$ cat config.mk
export PLATFORM = ihp-sg13g2
export DESIGN_NAME = mul_operand_sequencer
export DESIGN_NICKNAME = d
export VERILOG_FILES = /design/src/rtl/mul_operand_sequencer.sv
export SDC_FILE = /design/constraint.sdc
export NUM_CORES = 1
export LEC_CHECK = 0
export ABC_AREA = 1
export BUFFER_PORTS_ARGS = -buffer_cell sg13g2_buf_2
export CORE_ASPECT_RATIO = 1.25
export CORE_MARGIN = 22
export CORE_UTILIZATION = 50
export CTS_CLUSTER_DIAMETER = 80
export DETAILED_ROUTE_END_ITERATION = 12
export PLACE_DENSITY = 0.72
export SLEW_MARGIN = 10
export SYNTH_ARGS = -nofsm -noshare
export SYNTH_HDL_FRONTEND = slang
export SYNTH_SLANG_ARGS = --single-unit
$ cat constraint.sdc
create_clock -name clk -period 2.4 [get_ports clk]
set_clock_uncertainty 0.15 [all_clocks]
set_input_delay 0.6 -clock clk [delete_from_list [all_inputs] [get_ports clk]]
set_output_delay 0.6 -clock clk [all_outputs]
set_load 0.02 [all_outputs]
$ cat src/rtl/mul_operand_sequencer.sv
// Operand sequencer in front of the repeated-addition multiplier.
// Feeds A then B on the shared bus, buffers the product, flags timeouts.
module mul_operand_sequencer #(
  parameter int W       = 16,
  parameter int TIMEOUT = 1024,
  parameter int CW      = 11
) (
  input  logic         clk,
  input  logic         rst_n,
  input  logic         in_valid,
  output logic         in_ready,
  input  logic [W-1:0] in_a,
  input  logic [W-1:0] in_b,
  output logic         mul_start,
  output logic [W-1:0] mul_data,
  input  logic         mul_ld_a,
  input  logic         mul_ld_b,
  input  logic         mul_done,
  input  logic [W-1:0] mul_product,
  output logic         out_valid,
  input  logic         out_ready,
  output logic [W-1:0] out_product,
  output logic         busy,
  output logic         err_timeout
);

  typedef enum logic [1:0] {
    S_IDLE,
    S_LOAD_A,
    S_LOAD_B,
    S_RUN
  } state_t;

  localparam logic [CW-1:0] TMO = CW'(TIMEOUT);

  state_t        state_q, state_d;
  logic [W-1:0]  a_q, a_d;
  logic [W-1:0]  b_q, b_d;
  logic [CW-1:0] cnt_q, cnt_d;
  logic          pend_q, pend_d;
  logic          done_q;
  logic          start_q, start_d;
  logic [W-1:0]  data_q, data_d;
  logic          rdy_q, rdy_d;
  logic          busy_q, busy_d;
  logic          ov_q, ov_d;
  logic [W-1:0]  prod_q, prod_d;
  logic          err_q, err_d;

  logic          done_rise;
  logic          buf_free;
  logic [CW-1:0] cnt_inc;
  logic          at_limit;
  logic          cap;
  logic          tmo;

  assign done_rise = mul_done & ~done_q;
  assign buf_free  = ~ov_q | out_ready;
  assign cnt_inc   = (cnt_q == TMO) ? cnt_q : cnt_q + 1'b1;
  assign at_limit  = (cnt_inc == TMO);

  always_ff @(posedge clk) begin
    if (!rst_n) begin
      state_q <= S_IDLE;
      a_q     <= '0;
      b_q     <= '0;
      cnt_q   <= '0;
      pend_q  <= 1'b0;
      done_q  <= 1'b0;
      start_q <= 1'b0;
      data_q  <= '0;
      rdy_q   <= 1'b1;
      busy_q  <= 1'b0;
      ov_q    <= 1'b0;
      prod_q  <= '0;
      err_q   <= 1'b0;
    end else begin
      state_q <= state_d;
      a_q     <= a_d;
      b_q     <= b_d;
      cnt_q   <= cnt_d;
      pend_q  <= pend_d;
      done_q  <= mul_done;
      start_q <= start_d;
      data_q  <= data_d;
      rdy_q   <= rdy_d;
      busy_q  <= busy_d;
      ov_q    <= ov_d;
      prod_q  <= prod_d;
      err_q   <= err_d;
    end
  end

  always_comb begin
    state_d = state_q;
    a_d     = a_q;
    b_d     = b_q;
    cnt_d   = cnt_q;
    pend_d  = pend_q;
    cap     = 1'b0;
    tmo     = 1'b0;
    unique case (state_q)
      S_IDLE: begin
        if (in_valid) begin
          a_d     = in_a;
          b_d     = in_b;
          cnt_d   = '0;
          state_d = S_LOAD_A;
        end
      end
      S_LOAD_A: begin
        cnt_d = cnt_inc;
        if (at_limit)      tmo     = 1'b1;
        else if (mul_ld_a) state_d = S_LOAD_B;
      end
      S_LOAD_B: begin
        cnt_d = cnt_inc;
        if (at_limit)      tmo     = 1'b1;
        else if (mul_ld_b) state_d = S_RUN;
      end
      S_RUN: begin
        cnt_d = cnt_inc;
        // A seen completion is never overridden by the timeout.
        if (done_rise || pend_q) begin
          if (buf_free) begin
            cap     = 1'b1;
            pend_d  = 1'b0;
            state_d = S_IDLE;
          end else begin
            pend_d  = 1'b1;
          end
        end else if (at_limit) begin
          tmo = 1'b1;
        end
      end
      default: state_d = S_IDLE;
    endcase
    if (tmo) state_d = S_IDLE;
  end

  always_comb begin
    start_d = (state_d == S_LOAD_A);
    rdy_d   = (state_d == S_IDLE);
    busy_d  = (state_d != S_IDLE);
    data_d  = '0;
    unique case (state_d)
      S_LOAD_A: data_d = a_d;
      S_LOAD_B: data_d = b_d;
      default:  data_d = '0;
    endcase
    ov_d   = cap | (ov_q & ~out_ready);
    prod_d = cap ? mul_product : prod_q;
    err_d  = err_q | tmo;
  end

  assign in_ready    = rdy_q;
  assign mul_start   = start_q;
  assign mul_data    = data_q;
  assign out_valid   = ov_q;
  assign out_product = prod_q;
  assign busy        = busy_q;
  assign err_timeout = err_q;

endmodule

# After elaboration in Yosys (flattened, before gate mapping)
# Cells that the tools add are included.
# word_totals
ff_bits	84
wordCells	61
out_inout_bits	37
in_bits	55
# classes
reduce_logical	7
muxes	24
bitwise	8
n_eq_ne	8
add_sub_neg	1
# op_table
cell	count
2-to-1 mux 16 bit	4
case mux 16 bit (2 select lines)	1
== test 11 bit (second input constant)	2
2-to-1 mux 11 bit	2
case mux 11 bit (2 select lines)	1
2-to-1 mux 2 bit	8
adder 11 x 1 -> 11 bit (second input constant)	1
case mux 2 bit (4 select lines)	1
== test 2 bit (second input constant)	3
2-to-1 mux 1 bit	6
== test 2 x 1 -> 1 bit (second input constant)	2
logical NOT 2 bit	2
NOT 1 bit	3
OR 1 bit	3
OR reduction 3 bit	1
bitwise AND 1 bit	2
!= test 2 bit (second input constant)	1
case mux 1 bit (2 select lines)	1
AND reduction 2 bit	1
nonzero test 2 bit	1
OR reduction 2 bit	1
logical OR 1 bit	1

# Depth between registers and ports, before layout
# logic_depth
depth_word	9
depth_mapped	19
ltp_nobuf	18

# Worst setup path before layout
# Ideal clock, no wire load.
# synth_timing
kind	reg-to-reg
from	reg cnt_q[1]
to	reg data_q[0], in the netlist mul_data[0]
period_less_slack_ns	1.950
n_path_buf	2
setup_ns	0.118
t_arrival_ns	1.681
slack_ns	0.450
required_time_ns	2.132
path_stages_with_launch	18
path_cell_list	dfrbpq_1 -> nand2_2 -> nor3_2 -> nand4_1 -> nor3_2 -> inv_2 -> nand2_2 -> nor2b_1 -> nand2_2 -> nand2_2 -> nand2_2 -> nand2_2 -> nand3_1 -> buf_4 -> nand2_2 -> nand2_2 -> buf_8 -> nor2_2
# synth_between
elab_chain_len	9
word_cells_on_any_way	14
classes_between	1 x add/sub; 4 x eq/ne; 9 x mux
# synth_lines
item	line	rtl
start, declared	39	logic [CW-1:0] cnt_q, cnt_d;
start signal, assigned	81	cnt_q <= cnt_d;
adder 11 x 1 -> 11 bit / == test 11 bit (equally long branches)	59	assign cnt_inc = (cnt_q == TMO) ? cnt_q : cnt_q + 1'b1;
2-to-1 mux 11 bit (*)	59	
== test 11 bit (*)	60	assign at_limit = (cnt_inc == TMO);
2-to-1 mux 1 bit	113, 118, 132	
2-to-1 mux 1 bit	124	if (done_rise || pend_q) begin
case mux 1 bit (2 select lines)	102	unique case (state_q)
2-to-1 mux 2 bit (*)	138	if (tmo) state_d = S_IDLE;
== test 2 bit / == test 2 x 1 -> 1 bit (equally long branches)	146	unique case (state_d)
case mux 16 bit (2 select lines) (*)	146	
end signal, assigned	85	data_q <= data_d;
end, declared	43	logic [W-1:0] data_q, data_d;
# Every way passes the cells marked *; elsewhere a longest branch is shown, timed or not.
# A chain may end at the register's enable or synchronous reset.

# Final worst setup path
# layout_timing
from	reg cnt_q[1]
to	reg data_q[15], in the netlist mul_data[15]
# Same word-level chain as after synthesis.

==> impl_metrics.tcl <==
set metrics [dict create \
    crit_path_cell_trace "nand2_2, nor3_2, nand4_1, nor2_2, nand3_1, nand2_1, nand2_1, nor2b_1, nand2_2, nand2_2, nand2_2, nand2_2, nand3_1, nand2_2, nand2_2, buf_4, nor2_2" \
    hold_depth 2 \
    postLayoutSetupSlackWorst_ns 0.160 \
    antenna_cells_inserted 0 \
    synth.yosys.seq_area_share 0.568 \
    route.detailed.vias_per_inst 4.89 \
    hp-start "err_timeout" \
    p_leak_nw 353 \
    layout.cells.most_common "sg13g2_buf_2" \
    synthesis.instances 458 \
    place.gp.congestion 0.554 \
    cts_inserted_buffers 17 \
    nNetsFinal 725 \
    yosysTopAreaCell "sg13g2_dfrbpq_1" \
    cp_slowest_cell "sg13g2_nand4_1" \
    detailedPlacementHpwl_um 10900 \
    fp.coreArea_um2 14200 \
    final-setup-viol-count 0 \
    cp_max_fo 8 \
    worst_setup_path_end_kind "register" \
    post-route-cell-area_um2 9250 \
    grt_usage 0.0702 \
    hold_ws_ns 0.164 \
    first_pass_grt_wire_length_um 21200 \
    arrival_ns 2.31 \
    tapCellCount 0 \
    path_class "register to register" \
    final-hold-violation-count 0 \
    reg2reg_from "cnt_q[1]" \
    synthesis.area_per_instance_um2 15.8 \
    drt_wl_total_um 13500 \
    worst_ir_drop_on_vdd_v 0.00772 \
    floorplan.initialDensity 0.509 \
    final_critical_path_required_period_ns 2.24 \
    power_per_cell_area_nw_per_um2 350 \
    timing.final.crit_share 0.933 \
    first_global_vias 3437 \
    cts_root_buf "sg13g2_buf_4" \
    cp_num_buf_inv 1 \
    min_path_type "register to register" \
    preCtsSetupSlack_ns 0.105 \
    max_clock_freq_mhz 447 \
    vias 3324 \
    worst_hold_path.endpoint "err_timeout" \
    antenna_violations_before_repair 0 \
    h-tree-depth 4 \
    drt_iter0_drc 136 \
    reg2regPathDepth 17 \
    max-cap-violations 0 \
    data_required_time_at_the_worst_endpoint_ns 2.47 \
    crit_family "simple AND/OR/NAND/NOR gates" \
    dr.pass1.iters 4 \
    layout_common_cells "sg13g2_buf_2, sg13g2_dfrbpq_1, sg13g2_tiehi, sg13g2_nor2_1, sg13g2_inv_1" \
    ios 92 \
    clk-insertion-delay-late_ns 0.34 \
    clkSlewWorstSetupHoldPaths_ns 0.03 \
    post_synth_num_cell_types 27 \
    hold_buffers 0 \
    chipWidth_um 152 \
    run_status "finished with violations" \
    clock_sinks 84 \
    number_of_slew_limit_violations_in_the_final_report 0 \
    tns_ns 0 \
    syn_to_final_growth_pct 27.7 \
    grt_start_max_net_pins 17 \
    tritoncts_clock_tree "done" \
    violations "fanout limit" \
    post-route-drc-count 0 \
    netlist_area_um2 7240 \
    clk_path_buf_depth 2 \
    r2r_slack_ns 0.16 \
    cp_common_cell "sg13g2_nand2_2" \
    placed_cell_area_um2 8720 \
    drtAntennaViolNets 0 \
    timing_worst_slew_pin_value_ns 0.279 \
    buffer_ports.inserted 91 \
    startpoint_class "register" \
    timing.critical_path.slowest_cell_delay_ns 0.28 \
    synth.ff_latch_count 84 \
    synth.yosys.warnings 1 \
    netlist_top_cells_area "sg13g2_dfrbpq_1, sg13g2_nor2_1, sg13g2_o21ai_1" \
    worstReg2RegEnd "mul_data[15]" \
    floorplan.die_area_um2 27100 \
    power_consumption_mw 3.24 \
    grt-ovfl-total 0 \
    final_layout_size_suffix_gt1_frac 0.206 \
    synth_largest_type_area_fraction 0.568 \
    fp-row-count 35 \
    route.detailed.wl_per_inst_um 19.8 \
    die_y_um 179 \
    fanout_violations 1 \
    max_slew_margin 0.889 \
]
[cell usage after synthesis]
cell type	n
sg13g2_a21o_1	1
sg13g2_a21oi_1	30
sg13g2_a21oi_2	1
sg13g2_a221oi_1	1
sg13g2_and2_1	1
sg13g2_and3_1	1
sg13g2_buf_1	19
sg13g2_buf_2	2
sg13g2_buf_4	1
sg13g2_buf_8	2
sg13g2_dfrbpq_1	84
sg13g2_inv_1	42
sg13g2_inv_2	1
sg13g2_nand2_1	35
sg13g2_nand2_2	9
sg13g2_nand2b_1	36
sg13g2_nand3_1	13
sg13g2_nand4_1	1
sg13g2_nor2_1	83
sg13g2_nor2_2	11
sg13g2_nor2b_1	4
sg13g2_nor3_1	21
sg13g2_nor3_2	3
sg13g2_o21ai_1	50
sg13g2_tiehi	1
sg13g2_xnor2_1	4
sg13g2_xor2_1	1
[per-layer routing]
| layer | track usage | wire length [um] | vias up |
|---|---|---|---|
| Metal2 | 0.189 | 7670 | 1405 |
| Metal5 | 0 | 0 | - |
| Metal4 | 0 | 214 | 0 |
| Metal1 | - | - | 1878 |
| Metal3 | 0.104 | 5590 | 41 |
[registers in the layout, indices dropped and copies added, names as in the netlist, 2 cells and up]
signal and cells:
cnt_q 11, state_q 2, mul_data 16, out_product 16, a_q 16, b_q 16
[how the worst max path moves through the flow]
stage / start / endpoint / slack [ns] / depth (start not counted)
floorplan: cnt_q[1] / mul_data[0] / 0.45 / 17
global placement: cnt_q[1] / mul_data[1] / 0.25 / 16
detailed placement: cnt_q[1] / mul_data[15] / 0.10 / 17
CTS: cnt_q[1] / mul_data[15] / 0.09 / 17
global route: cnt_q[2] / mul_data[14] / -0.03 / 16
finish: cnt_q[1] / mul_data[15] / 0.16 / 17
[report_power, final]
group	internal (mW)	switching, mW	total (mW)
Combinational	0.125	0.207	0.332
Sequential	2.00	0.0166	2.02
Clock	0.518	0.368	0.886
[through the flow]
stage	util	instances
detailed placement	0.613	644
floorplan	-	541
CTS	0.645	673
global route	0.650	680
finish	0.650	680
global placement	0.613	644
[cells by family (layout without fill, tap and decap cells)]
logic type	count (synthesis)	after routing	share of synthesized area
XOR/XNOR	5	5	0.0100
other	1	84	0.00100
AO/OA/AOI/OAI	83	83	0.106
buffers and inverters	67	206	0.0626
AND/OR/NAND/NOR	218	218	0.252
flip-flops	84	84	0.568
[tightest hold or removal path: stages (launching register included)]
cell and delay [ns]:
sg13g2_dfrbpq_1 0.19, sg13g2_inv_1 0.04, sg13g2_a21oi_1 0.05
[final cells by class]
cell class                      instances  area, um^2
Clock buffer                           17         392
Clock inverter                         12        65.3
Tie cell                               84         610
Sequential cell                        84        4120
Timing Repair Buffer                  134        1160
Fill cell                             755        4980
Inverter                               43         236
Multi-Input combinational cell        306        2670
[what timing repair did]
action,CTS,global route
setup buffers,0,7
endpoints found under the setup margin,0,17
gates resized for setup,0,8
(Power assumes the default switching activity.)
